[config.mk]
export PLATFORM = ihp-sg13g2
export DESIGN_NAME = dp_tx_engine_flat
export DESIGN_NICKNAME = d
export VERILOG_FILES = /design/src/rtl/dp_tx_engine_if.sv /design/src/rtl/dp_tx_engine.sv /design/src/flat_wrapper.sv
export SDC_FILE = /design/constraint.sdc
export NUM_CORES = 1
export LEC_CHECK = 0
export BUFFER_PORTS_ARGS = -buffer_cell sg13g2_buf_1
export CORE_ASPECT_RATIO = 1.4
export CORE_MARGIN = 22
export CORE_UTILIZATION = 55
export DETAILED_ROUTE_END_ITERATION = 7
export PLACE_DENSITY_LB_ADDON = 0.12
export RECOVER_POWER = 25
export SYNTH_ARGS = -nofsm -noshare
export SYNTH_HDL_FRONTEND = slang
export SYNTH_SLANG_ARGS = --single-unit
[constraint.sdc]
create_clock -name clk -period 2.35 [get_ports clk]
set_input_delay 0.47 -clock clk [delete_from_list [all_inputs] [get_ports clk]]
set_output_delay 0.47 -clock clk [all_outputs]
set_load 0.01 [all_outputs]
[src/rtl/dp_tx_engine_if.sv]
// Bus bundle between the GPP / control plane and the data-plane transmit
// engine: FIFO push port, transmit grant/request handshake, the outgoing
// flit stream and FIFO status.
interface dp_tx_engine_if #(
  parameter int DATA_W = 16,
  parameter int ID_W   = 16,
  parameter int DEPTH  = 16
);
  localparam int CNT_W = $clog2(DEPTH + 1);

  logic                   gpp_wr_en;
  logic [DATA_W-1:0]      gpp_wr_data;
  logic                   data_tx_flag;
  logic                   data_tx_req;
  logic [ID_W+DATA_W-1:0] data_tx_packet;
  logic                   data_tx_valid;
  logic                   data_tx_complete_flag;
  logic [CNT_W-1:0]       fifo_count;
  logic                   fifo_full;
  logic                   fifo_empty;
  logic                   overflow_err;

  // Producer / control-plane side.
  modport master (
    output gpp_wr_en, gpp_wr_data, data_tx_flag,
    input  data_tx_req, data_tx_packet, data_tx_valid, data_tx_complete_flag,
    input  fifo_count, fifo_full, fifo_empty, overflow_err
  );

  // Transmit engine side.
  modport slave (
    input  gpp_wr_en, gpp_wr_data, data_tx_flag,
    output data_tx_req, data_tx_packet, data_tx_valid, data_tx_complete_flag,
    output fifo_count, fifo_full, fifo_empty, overflow_err
  );
endinterface

[src/rtl/dp_tx_engine.sv]
// Data-plane transmit engine: a TX FIFO filled by the GPP, drained one
// packet (dest word + PKT_LEN payload words) at a time once the control
// plane grants transmission. Output flits are {dest, field}.
module dp_tx_engine #(
  parameter int DATA_W  = 16,
  parameter int ID_W    = 16,
  parameter int DEPTH   = 16,
  parameter int PKT_LEN = 4
) (
  input  logic            clk,
  input  logic            rst,
  input  logic [ID_W-1:0] node_id,
  dp_tx_engine_if.slave   bus
);
  localparam int AW = $clog2(DEPTH);
  localparam int CW = $clog2(DEPTH + 1);
  localparam int BW = $clog2(PKT_LEN + 1);

  typedef enum logic [1:0] {IDLE, HEADER, PAYLOAD, DONE} state_t;

  logic [DATA_W-1:0]      r_mem [DEPTH];
  logic [AW-1:0]          r_wr_ptr;
  logic [AW-1:0]          r_rd_ptr;
  logic [CW-1:0]          r_count;
  logic                   r_ovf;
  state_t                 r_state;
  state_t                 w_state_next;
  logic [BW-1:0]          r_beat;
  logic [BW-1:0]          w_beat_next;
  logic [ID_W-1:0]        r_dest;
  logic [ID_W+DATA_W-1:0] r_packet;
  logic [ID_W+DATA_W-1:0] w_packet_next;
  logic                   r_valid;
  logic                   w_valid_next;

  logic                   w_full;
  logic                   w_push;
  logic                   w_pop;
  logic                   w_dest_load;
  logic                   w_req;
  logic [DATA_W-1:0]      w_head;
  logic [DATA_W-1:0]      w_node_ext;

  assign w_full     = (r_count == CW'(DEPTH));
  // A push while full is dropped regardless of a same-cycle pop.
  assign w_push     = bus.gpp_wr_en & ~w_full;
  assign w_head     = r_mem[r_rd_ptr];
  assign w_node_ext = DATA_W'(node_id);
  assign w_req      = (r_state == IDLE) && (r_count >= CW'(PKT_LEN + 1));

  assign bus.data_tx_req           = w_req;
  assign bus.data_tx_packet        = r_packet;
  assign bus.data_tx_valid         = r_valid;
  assign bus.data_tx_complete_flag = (r_state == DONE);
  assign bus.fifo_count            = r_count;
  assign bus.fifo_full             = w_full;
  assign bus.fifo_empty            = (r_count == '0);
  assign bus.overflow_err          = r_ovf;

  // FIFO storage write; contents are not reset.
  always_ff @(posedge clk) begin
    if (w_push) r_mem[r_wr_ptr] <= bus.gpp_wr_data;
  end

  // FIFO pointers, occupancy and sticky overflow flag.
  always_ff @(posedge clk or negedge rst) begin
    if (!rst) begin
      r_wr_ptr <= '0;
      r_rd_ptr <= '0;
      r_count  <= '0;
      r_ovf    <= 1'b0;
    end else begin
      if (w_push) r_wr_ptr <= r_wr_ptr + 1'b1;
      if (w_pop)  r_rd_ptr <= r_rd_ptr + 1'b1;
      case ({w_push, w_pop})
        2'b10:   r_count <= r_count + 1'b1;
        2'b01:   r_count <= r_count - 1'b1;
        default: r_count <= r_count;
      endcase
      if (bus.gpp_wr_en && w_full) r_ovf <= 1'b1;
    end
  end

  // Packet FSM next state, FIFO pop and next registered flit.
  always_comb begin
    w_state_next  = r_state;
    w_beat_next   = r_beat;
    w_pop         = 1'b0;
    w_dest_load   = 1'b0;
    w_valid_next  = 1'b0;
    w_packet_next = '0;
    unique case (r_state)
      IDLE: begin
        if (w_req && bus.data_tx_flag) begin
          w_pop        = 1'b1;
          w_dest_load  = 1'b1;
          w_state_next = HEADER;
        end
      end
      HEADER: begin
        if (bus.data_tx_flag) begin
          w_valid_next  = 1'b1;
          w_packet_next = {r_dest, w_node_ext};
          w_beat_next   = '0;
          w_state_next  = PAYLOAD;
        end
      end
      PAYLOAD: begin
        if (bus.data_tx_flag) begin
          // The beat after the last payload word emits nothing and closes
          // the packet, so the complete pulse follows the last flit.
          if (r_beat == BW'(PKT_LEN)) begin
            w_state_next = DONE;
          end else begin
            w_pop         = 1'b1;
            w_valid_next  = 1'b1;
            w_packet_next = {r_dest, w_head};
            w_beat_next   = r_beat + 1'b1;
          end
        end
      end
      DONE: begin
        w_state_next = IDLE;
      end
      default: begin
        w_state_next = IDLE;
      end
    endcase
  end

  // FSM state, beat counter, latched destination and output flit register.
  always_ff @(posedge clk or negedge rst) begin
    if (!rst) begin
      r_state  <= IDLE;
      r_beat   <= '0;
      r_dest   <= '0;
      r_packet <= '0;
      r_valid  <= 1'b0;
    end else begin
      r_state  <= w_state_next;
      r_beat   <= w_beat_next;
      r_packet <= w_packet_next;
      r_valid  <= w_valid_next;
      if (w_dest_load) r_dest <= w_head[ID_W-1:0];
    end
  end
endmodule

[src/flat_wrapper.sv]
// flat-port wrapper written by rule: the top's interface ports become plain ports
module dp_tx_engine_flat 
#(
  parameter int DATA_W  = 16,
  parameter int ID_W    = 16,
  parameter int DEPTH   = 16,
  parameter int PKT_LEN = 4
)
  (clk, rst, node_id, bus_gpp_wr_en, bus_gpp_wr_data, bus_data_tx_flag, bus_data_tx_req, bus_data_tx_packet, bus_data_tx_valid, bus_data_tx_complete_flag, bus_fifo_count, bus_fifo_full, bus_fifo_empty, bus_overflow_err);
  dp_tx_engine_if #(.DATA_W(DATA_W), .ID_W(ID_W), .DEPTH(DEPTH)) bus_i ();
  input  logic clk;
  input  logic rst;
  input  logic [ID_W-1:0] node_id;
  input wire logic [$bits(bus_i.gpp_wr_en)-1:0] bus_gpp_wr_en;
  input wire logic [$bits(bus_i.gpp_wr_data)-1:0] bus_gpp_wr_data;
  input wire logic [$bits(bus_i.data_tx_flag)-1:0] bus_data_tx_flag;
  output wire logic [$bits(bus_i.data_tx_req)-1:0] bus_data_tx_req;
  output wire logic [$bits(bus_i.data_tx_packet)-1:0] bus_data_tx_packet;
  output wire logic [$bits(bus_i.data_tx_valid)-1:0] bus_data_tx_valid;
  output wire logic [$bits(bus_i.data_tx_complete_flag)-1:0] bus_data_tx_complete_flag;
  output wire logic [$bits(bus_i.fifo_count)-1:0] bus_fifo_count;
  output wire logic [$bits(bus_i.fifo_full)-1:0] bus_fifo_full;
  output wire logic [$bits(bus_i.fifo_empty)-1:0] bus_fifo_empty;
  output wire logic [$bits(bus_i.overflow_err)-1:0] bus_overflow_err;
  assign bus_i.gpp_wr_en = bus_gpp_wr_en;
  assign bus_i.gpp_wr_data = bus_gpp_wr_data;
  assign bus_i.data_tx_flag = bus_data_tx_flag;
  assign bus_data_tx_req = bus_i.data_tx_req;
  assign bus_data_tx_packet = bus_i.data_tx_packet;
  assign bus_data_tx_valid = bus_i.data_tx_valid;
  assign bus_data_tx_complete_flag = bus_i.data_tx_complete_flag;
  assign bus_fifo_count = bus_i.fifo_count;
  assign bus_fifo_full = bus_i.fifo_full;
  assign bus_fifo_empty = bus_i.fifo_empty;
  assign bus_overflow_err = bus_i.overflow_err;
  dp_tx_engine #(.DATA_W(DATA_W), .ID_W(ID_W), .DEPTH(DEPTH), .PKT_LEN(PKT_LEN)) u_core (.clk(clk), .rst(rst), .node_id(node_id), .bus(bus_i));
endmodule
==> results of run 1 <==
## how the worst max path moves through the flow
stage,endpoint,slack [ns],depth (start not counted)
2_1_floorplan,u_core.r_mem[13][10],0.94,7
3_3_place_gp,u_core.r_mem[3][12],0.44,7
3_5_place_dp,u_core.r_mem[3][8],0.41,7
4_1_cts,u_core.r_mem[2][10],0.51,6
5_1_grt,u_core.r_mem[2][13],0.31,6
6_report,u_core.r_mem[2][10],0.49,6
## cells in the final DEF, fill, tap and decap left out, types with 4 or more instances in the layout
cell type  count
buf_1        187
nor3_1         4
o21ai_1        8
nor2b_1        4
buf_16        48
inv_1         21
nor3_2         4
mux2_1       296
nand3_1        5
mux2_2         7
mux4_1        71
nor2_1         8
a22oi_1       16
nand2b_1       5
dfrbpq_1     324
buf_2         16
nand2_1       18
a21oi_1        5
tiehi        256
buf_8          9
and2_1        23
xnor2_1        8
## sequential cells by signal, indices dropped and copies added (netlist names), 2 cells and up
register	count
u_core.r_mem	256
u_core.bus.data_tx_packet	32
u_core.r_dest	16
u_core.bus.fifo_count	5
u_core.r_rd_ptr	4
u_core.r_wr_ptr	4
u_core.r_beat	3
u_core.r_state	2
## metal layers
layer   track usage (%)  vias up  share of wire, %
Metal4            0.205        0               1.3
Metal2             21.5     3726                55
Metal3             13.0       58                43
Metal1                -     4322                 -
Metal5                0        -                 0
## logic make-up (layout without fill, tap and decap cells)
group	Yosys count	count (layout)	synth area share, %
xor gates and xnor gates	11	11	0.592
AOI/OAI and AO/OA	35	35	1.40
other	1	256	0.0269
buffers and inverters	126	286	5.96
muxes	374	374	30.4
DFF	324	324	58.8
and+or+nand+nor	80	80	2.74
## worst reg2reg max path, delay by kind of cell, from the launching register on
kind | cells | stage delay [ns]
compound gates | 1 | 0.27
simple gates | 3 | 0.65
mux | 1 | 0.24
flops | 1 | 0.27
buf+inv | 1 | 0.32
## final cells by class
type                       instances  area (um^2)
clock buffer                      57         2390
sequential                       324        15900
fill                            2192        17400
multi-input combinational        500         9490
clock inverter                     1         10.9
timing repair buffer             206         1550
inverter                          22          122
tie                              256         1860
## power breakdown
part           total, mW  internal, mW  switching (mW)
sequential          11.8          10.9           0.925
clock               4.86          3.23            1.63
combinational       5.62          3.44            2.18
## through the flow
stage          hold slack (ns)  cells  total power, mW
5_1_grt                  0.282   1366             23.1
6_report                 0.268   1366             22.3
4_1_cts                  0.269   1366             22.4
3_3_place_gp             0.263   1308             17.4
3_5_place_dp             0.262   1308             17.5
2_1_floorplan            0.255   1206             16.2
==> results_dict.tcl, run 1 <==
set metrics [dict create \
    tns_ns 0 \
    coreArea_um2 48700 \
    syn_area_per_cell_um2 28.4 \
    end_kind "flip-flop" \
    io_buffers 78 \
    finClkSkew_ns 0.00910 \
    wl_metal2_mm 25.0 \
    drc 0 \
    status "finished clean" \
    taps 0 \
    pin_count 79 \
    grt_pass1_wl_mm 68.1 \
    dr.first_iter.drc_count 235 \
    crit_start "u_core.bus.fifo_count[0]" \
    synth-main-ff-cell "dfrbpq_1" \
    ant_nets 0 \
    max-vdd-ir-drop_mv 9.95 \
    post-route-min-period_ns 1.86 \
    critical_path_arrival_ns 2.07 \
    place_area_um2 28900 \
    via_count 8106 \
    setup_ws_ns 0.487 \
    post-place-ws_ns 0.413 \
    die_y_um 306 \
    yosysMostFrequentCell "dfrbpq_1" \
    vias_per_cell 5.93 \
    dpl.hpwl_mm 33.6 \
    cp_max_fo 8 \
    slew_headroom_pct 77.3 \
    drv_fanout 0 \
    fin_util_pct 64.2 \
    fin_crit_sh_pct 79.3 \
    setup_violations 0 \
    yosys-top-cells-area "dfrbpq_1 (59%), mux2_1 (20%), mux4_1 (10%)" \
    synthTopCellsByCount "dfrbpq_1 (324), mux2_1 (296), mux4_1 (71)" \
    ys_types 34 \
    numClockSinks 324 \
    reg2reg_depth 6 \
    ys_seq_area_share_pct 58.8 \
    final_cell_area_um2 31300 \
    antenna-diode-count 0 \
    p_leak_nw 1320 \
    hp-class "flip-flop to flip-flop" \
    yosys_warnings 1 \
    powerDensity_nw_per_um2 712 \
    track_usage_pct 8.44 \
    cts_setup_buffers 0 \
    wl_metal3_mm 19.4 \
    drv_slew 0 \
    synth_top_cell_by_area "dfrbpq_1" \
    clk_latency_ns 0.33 \
    grt_pass1_vias 8974 \
    routed-wl-metal4_um 603 \
    fin_nets 1396 \
    rsz0062_at_grt "false" \
    root_buffer "buf_8" \
    tightest_slew_ns 0.570 \
    worstHoldEndpoint "u_core.bus.data_tx_packet[27]" \
    synth_cells 951 \
    worstSetupStartpointType "flip-flop" \
    routabilityCongestion 0.519 \
    cap_violations 0 \
    max_freq_mhz 537 \
    clockBufferDepth 3 \
    grt_max_degree 9 \
    cpMaxStageDelayCell "nor4_2" \
    holdBufCountCts 0 \
    critPathBufInv 1 \
    timing.rr.end "u_core.r_mem[2][10]" \
    layout-drive-gt1-share_pct 6.95 \
    min_from "u_core.r_dest[11]" \
    antenna_found_initial 0 \
    rrSetupSlack_ns 0.49 \
    wl_per_cell_um 32.9 \
    syn_to_final_growth_pct 16.0 \
    start_util_pct 55.4 \
    die_w_um 231 \
    syn_area_um2 27000 \
    postSynthRegisterBits 324 \
    cts_made_buffers 50 \
    crit_family "simple AND/OR/NAND/NOR gates" \
    path_cells "nor4_2 -> a21oi_1 -> and3_2 -> nand2_1 -> buf_1 -> mux2_1" \
    cts_tree "built" \
    placementRows 69 \
    first_pass_iters 4 \
    finalHoldViolations 0 \
    cts_resized 0 \
    die-area_um2 70800 \
    clkSlewWorstSetupHoldPaths_ns 0.03 \
    path_class "flip-flop to flip-flop" \
    synth_top_area_share_pct 58.8 \
    worstPathRequired_ns 2.56 \
    r2r_start "u_core.bus.fifo_count[0]" \
    routed_wl_mm 45.0 \
    htreeDepth 3 \
    cpPeakStageDelay_ns 0.32 \
    hold_depth 1 \
    grt-ovfl-total 0 \
]
Power figures use the tool's default switching activity.
==> inputs of run 2 (changes only) <==
--- a/config.mk
+++ b/config.mk
@@ -5,6 +5,7 @@
 export SDC_FILE = /design/constraint.sdc
 export NUM_CORES = 1
 export LEC_CHECK = 0
+export ABC_AREA = 1
 export BUFFER_PORTS_ARGS = -buffer_cell sg13g2_buf_1
 export CORE_ASPECT_RATIO = 1.4
 export CORE_MARGIN = 22
==> constraint.sdc (replaced) <==
create_clock -name clk -period 1.9 [get_ports clk]
set_input_delay 0.38 -clock clk [delete_from_list [all_inputs] [get_ports clk]]
set_output_delay 0.38 -clock clk [all_outputs]
set_load 0.01 [all_outputs]
==> run 2 against run 1 <==
Effect of this change: via count grew 52%; count of clock-buffer cells in the layout is the same; register-to-register slack lost 0.27 ns; clock power grew 23%; flip-flop and latch count is the same; hold slack lost 0.041 ns; synthesized cell count grew 69%; critical path depth grew 4; sequential power grew 20%; critical path type unchanged; largest cell class unchanged.
==> results_dict.tcl, run 2 <==
set metrics [dict create \
    worstPathRequired_ns 2.08 \
    post-route-min-period_ns 1.68 \
    dr.first_iter.drc_count 919 \
    path_class "flip-flop to flip-flop" \
    clkSlewWorstSetupHoldPaths_ns 0.03 \
    coreArea_um2 48700 \
    slew_headroom_pct 86.0 \
    synth_xor_area_share_pct 0.539 \
    die_y_um 306 \
    synth_top_area_share_pct 58.9 \
    finClkSkew_ns 0.00715 \
    finalHoldViolations 0 \
    critical_path_arrival_ns 1.86 \
    cts_made_buffers 50 \
    root_buffer "buf_8" \
    regMostFlops "u_core.r_mem" \
    antenna-diode-count 0 \
    layout-drive-gt1-share_pct 6.03 \
    drv_slew 0 \
    routed_wl_mm 56.1 \
    routabilityCongestion 0.530 \
    io_buffers 78 \
    routed-wl-metal4_mm 3.54 \
    cap_violations 0 \
    post-place-cells 2030 \
    postSynthRegisterBits 324 \
    numClockSinks 324 \
    synth_cells 1607 \
    placementRows 69 \
    rsz0062_at_grt "false" \
    ys_types 28 \
    drc 0 \
    wl_per_cell_um 26.9 \
    final_cell_mix "nand2_1 (375), dfrbpq_1 (323), o21ai_1 (285), tiehi (256), buf_1 (251)" \
    worstSetupStartpointType "flip-flop" \
    cts_tree "built" \
    drv_fanout 0 \
    wl_metal2_mm 30.3 \
    fin_crit_sh_pct 88.6 \
    rrSetupSlack_ns 0.22 \
    synth_comb_area_leader "simple AND/OR/NAND/NOR gates" \
    grt-ovfl-total 0 \
    max_freq_mhz 594 \
    dpl.hpwl_mm 43.9 \
    largest_reg_flops 256 \
    first_pass_iters 5 \
    grt_max_degree 9 \
    p_leak_nw 1220 \
    synthMuxAreaShare_pct 0 \
    wl_metal3_mm 22.2 \
    synthTopCellsByCount "nand2_1 (375), dfrbpq_1 (324), o21ai_1 (285)" \
    taps 0 \
    status "finished clean" \
    syn_area_um2 26900 \
    clk_latency_ns 0.32 \
    start_util_pct 55.3 \
    yosys_warnings 1 \
    synth_top_cell_by_area "dfrbpq_1" \
    syn_area_per_cell_um2 16.8 \
    syn_to_final_growth_pct 19.6 \
    synthSimpleGateAreaFrac_pct 20.9 \
    hp-class "input pin to flip-flop" \
    max-vdd-ir-drop_mv 27.3 \
    fillers 2404 \
    cp_max_fo 8 \
    yosysMostFrequentCell "nand2_1" \
    fin_cells 2088 \
    die-area_um2 70700 \
    track_usage_pct 10.5 \
    die_w_um 231 \
    via_count 12300 \
    grt_pass1_vias 12000 \
    setup_violations 0 \
    powerDensity_nw_per_um2 833 \
    tightest_slew_ns 0.351 \
    cts_setup_buffers 0 \
    yosys-top-cells-area "dfrbpq_1 (59%), nand2_1 (10%), o21ai_1 (9.6%)" \
    fin_nets 2118 \
    holdBufCountCts 0 \
    ys_seq_area_share_pct 58.9 \
    synth-main-ff-cell "dfrbpq_1" \
    antenna_found_initial 0 \
    synth_compound_area_share_pct 13.6 \
    vias_per_cell 5.91 \
    end_kind "flip-flop" \
    layout_commonest_cell "nand2_1" \
    clockBufferDepth 3 \
    pin_count 79 \
    ant_nets 0 \
    cts_resized 0 \
    tns_ns 0 \
    grt_pass1_wl_mm 85.3 \
    htreeDepth 3 \
]
[run 2: layout make-up]
cell class	count	area (um^2)	share of cell area (%)
sequential	324	15900	49.2
multi-input combinational	1101	9440	29.3
clock buffer	57	2390	7.41
timing repair buffer	288	2320	7.18
tie	256	1860	5.76
inverter	61	352	1.09
clock inverter	1	10.9	0.0338
[run 2: path summary, 6_finish.rpt]
check,startpoint,endpoint,cells past startpoint
max,u_core.bus.fifo_count[1],u_core.r_mem[2][3],10
min,node_id[13],u_core.bus.data_tx_packet[13],3
max reg2reg,u_core.bus.fifo_count[1],u_core.r_mem[2][3],10
min reg2reg,u_core.r_dest[4],u_core.bus.data_tx_packet[20],1
max in group asynchronous,rst,u_core.bus.data_tx_packet[18],3
min in group asynchronous,rst,u_core.bus.data_tx_packet[31],1
[run 2: logic make-up after synthesis]
kind of cell              after synthesis
DFF                                   324
AOI/OAI and AO/OA                     391
and+or+nand+nor                       700
buffers and inverters                 181
xor gates and xnor gates               10
other                                   1
[run 2: routing by layer]
layer	up-vias	global-route usage, %	part of all wire (%)
Metal5	-	0	0.24
Metal4	9	0.727	6.3
Metal3	336	14.7	40
Metal2	5696	28.1	54
Metal1	6304	-	-
[run 2: power breakdown]
group,switching (mW),internal [mW]
Clock,2.00,4.00
Sequential,1.01,13.2
Combinational,4.10,2.50
Total,7.11,19.7
[run 2: through the flow]
stage                     worst slack (ns)  power [mW]  area [um^2]  utilization [%]  hold slack [ns]
after floorplan                      0.645        18.4        28800                -            0.256
after global placement               0.203        20.6        29900             61.3            0.263
after detailed placement             0.200        20.9        29900             61.3            0.263
after CTS                            0.188        26.9        32300             66.2            0.197
after global routing                0.0515        28.1        32200             66.2            0.197
final                                0.217        26.8        32200             66.2            0.227
[run 2: critical path, cell delays in order (launching register included)]
cell      delay, ns
dfrbpq_1       0.25
nor2_2         0.08
nand3_1        0.07
nor2_1         0.07
nor2b_2        0.21
inv_8          0.08
nor3_2         0.09
buf_1          0.14
nand2_2        0.20
buf_1          0.22
o21ai_1        0.13
==> inputs of run 3 (changes only) <==
--- a/config.mk
+++ b/config.mk
@@ -5,7 +5,6 @@
 export SDC_FILE = /design/constraint.sdc
 export NUM_CORES = 1
 export LEC_CHECK = 0
-export ABC_AREA = 1
 export BUFFER_PORTS_ARGS = -buffer_cell sg13g2_buf_1
 export CORE_ASPECT_RATIO = 1.4
 export CORE_MARGIN = 22
==> constraint.sdc (replaced) <==
create_clock -name clk -period 2 [get_ports clk]
set_input_delay 0.4 -clock clk [delete_from_list [all_inputs] [get_ports clk]]
set_output_delay 0.4 -clock clk [all_outputs]
set_load 0.01 [all_outputs]
==> run 3 against run 2 <==
Effect of this change: die area up 0.11%; final area fell by 2.3%; via count fell by 34%; combinational power rose by 1%; first-iteration DRC count fell by 63%; maximum frequency decreased by 4.5%; setup slack better by 0.021 ns; global-route usage fell by 1.9 points; critical path depth down 4; sequential power hardly changed; largest power group unchanged.
==> results_dict.tcl, run 3 (synthesis gave the netlist of run 1 again) <==
set metrics [dict create \
    routed_wl_mm 45.2 \
    p_leak_nw 1320 \
    ant_nets 0 \
    critical_path_arrival_ns 1.96 \
    tightest_slew_ns 0.510 \
    placementRows 69 \
    path_class "flip-flop to flip-flop" \
    grt_pass1_wl_mm 69.0 \
    fin_crit_sh_pct 88.1 \
    holdBufCountCts 0 \
    cts_made_buffers 50 \
    drv_fanout 0 \
    root_buffer "buf_8" \
    finalHoldWorstSlack_ns 0.268 \
    cts_setup_buffers 0 \
    clkSlewWorstSetupHoldPaths_ns 0.03 \
    syn_to_final_growth_pct 16.7 \
    die_w_um 231 \
    post-route-min-period_ns 1.76 \
    fin_cells 1373 \
    cts_resized 0 \
    layout_commonest_cell "dfrbpq_1" \
    powerDensity_nw_per_um2 836 \
    cap_violations 0 \
    cp_max_fo 8 \
    drc 0 \
    end_kind "flip-flop" \
    vias_per_cell 5.95 \
    rsz0062_at_grt "false" \
    dr.first_iter.drc_count 336 \
    largest_reg_flops 256 \
    grt_max_degree 9 \
    status "finished clean" \
    wl_per_cell_um 32.9 \
    antenna_found_initial 0 \
    numClockSinks 324 \
    layout-drive-gt1-share_pct 8.45 \
    max_freq_mhz 568 \
    htreeDepth 3 \
    die-area_um2 70800 \
    fin_nets 1403 \
    pin_count 79 \
    clockBufferDepth 3 \
    via_count 8166 \
    first_pass_iters 4 \
    grt_pass1_vias 9069 \
    slew_headroom_pct 79.6 \
    cts_tree "built" \
    grt-ovfl-total 0 \
    hp-class "input pin to flip-flop" \
    clk_latency_ns 0.33 \
    dpl.hpwl_mm 33.9 \
    track_usage_pct 8.55 \
    worstSetupStartpointType "flip-flop" \
    worstPathRequired_ns 2.20 \
    coreArea_um2 48700 \
    routabilityCongestion 0.519 \
    antenna-diode-count 0 \
    taps 0 \
    tns_ns 0 \
    start_util_pct 55.4 \
    finClkSkew_ns 0.0118 \
    final_cell_mix "dfrbpq_1 (324), mux2_1 (296), tiehi (256), buf_1 (174), mux4_1 (71)" \
    finalHoldViolations 0 \
    drv_slew 0 \
    die_y_um 306 \
    regMostFlops "u_core.r_mem" \
    setup_violations 0 \
    post-place-cells 1315 \
    io_buffers 78 \
    max-vdd-ir-drop_mv 12.2 \
]
-- run 3: changes by cell type in the layout (fill, tap and decap cells not counted), sizes merged, moves of 9 or more --
cell	change
nand2b	-94
nand3	-103
mux4	+71
a21oi	-63
nor2	-60
a221oi	-10
nand2	-373
a22oi	-9
o21ai	-277
buf	-75
mux2	+303
inv	-39
and2	+22
nor2b	-10
-- run 3: final cells by class --
type	count	area, um^2
Fill cell	2149	17200
Sequential cell	324	15900
Multi-Input combinational cell	500	9490
Clock buffer	57	2390
Tie cell	256	1860
Timing Repair Buffer	213	1740
Inverter	22	122
Clock inverter	1	10.9
-- run 3: stage by stage --
step | power [mW] | area (um^2) | worst slack [ns] | utilization, %
after global routing | 27.3 | 31500 | 0.112 | 64.7
after CTS | 26.5 | 31500 | 0.223 | 64.7
after detailed placement | 20.8 | 29100 | 0.179 | 59.7
after global placement | 20.6 | 29100 | 0.205 | 59.7
final | 26.3 | 31500 | 0.238 | 64.7
after floorplan | 19.0 | 28800 | 0.662 | -
-- run 3: worst paths after layout --
kind	from	end	slack [ns]	cells after the start
max in group asynchronous	rst	u_core.r_dest[10]	1.08	3
worst min-delay path	node_id[12]	u_core.bus.data_tx_packet[12]	0.27	3
min in group asynchronous	rst	u_core.bus.data_tx_packet[0]	0.43	1
worst max register to register	u_core.bus.fifo_count[0]	u_core.r_mem[6][10]	0.24	6
worst min register to register	u_core.r_dest[1]	u_core.bus.data_tx_packet[17]	0.27	1
worst max-delay path	u_core.bus.fifo_count[0]	u_core.r_mem[6][10]	0.24	6
-- run 3: worst max-delay path, stage by stage (launching register included) --
cell	delay, ns
dfrbpq_1	0.27
nor4_2	0.37
a21oi_2	0.19
and3_2	0.16
nand2_1	0.22
buf_2	0.23
mux2_1	0.19
-- run 3: layer usage --
| layer | GRT usage [%] | wire length (um) | vias to the layer above |
|---|---|---|---|
| Metal1 | - | - | 4347 |
| Metal2 | 21.6 | 24800 | 3746 |
| Metal3 | 13.5 | 20000 | 67 |
| Metal4 | 0 | 414 | 6 |
| Metal5 | 0 | 25 | - |
-- run 3: where the power goes --
group / internal (mW) / total, mW / switching, mW
Clock: 3.80 / 5.71 / 1.90
Combinational: 4.15 / 6.67 / 2.52
Sequential: 12.8 / 13.9 / 1.15
Total: 20.7 / 26.3 / 5.57
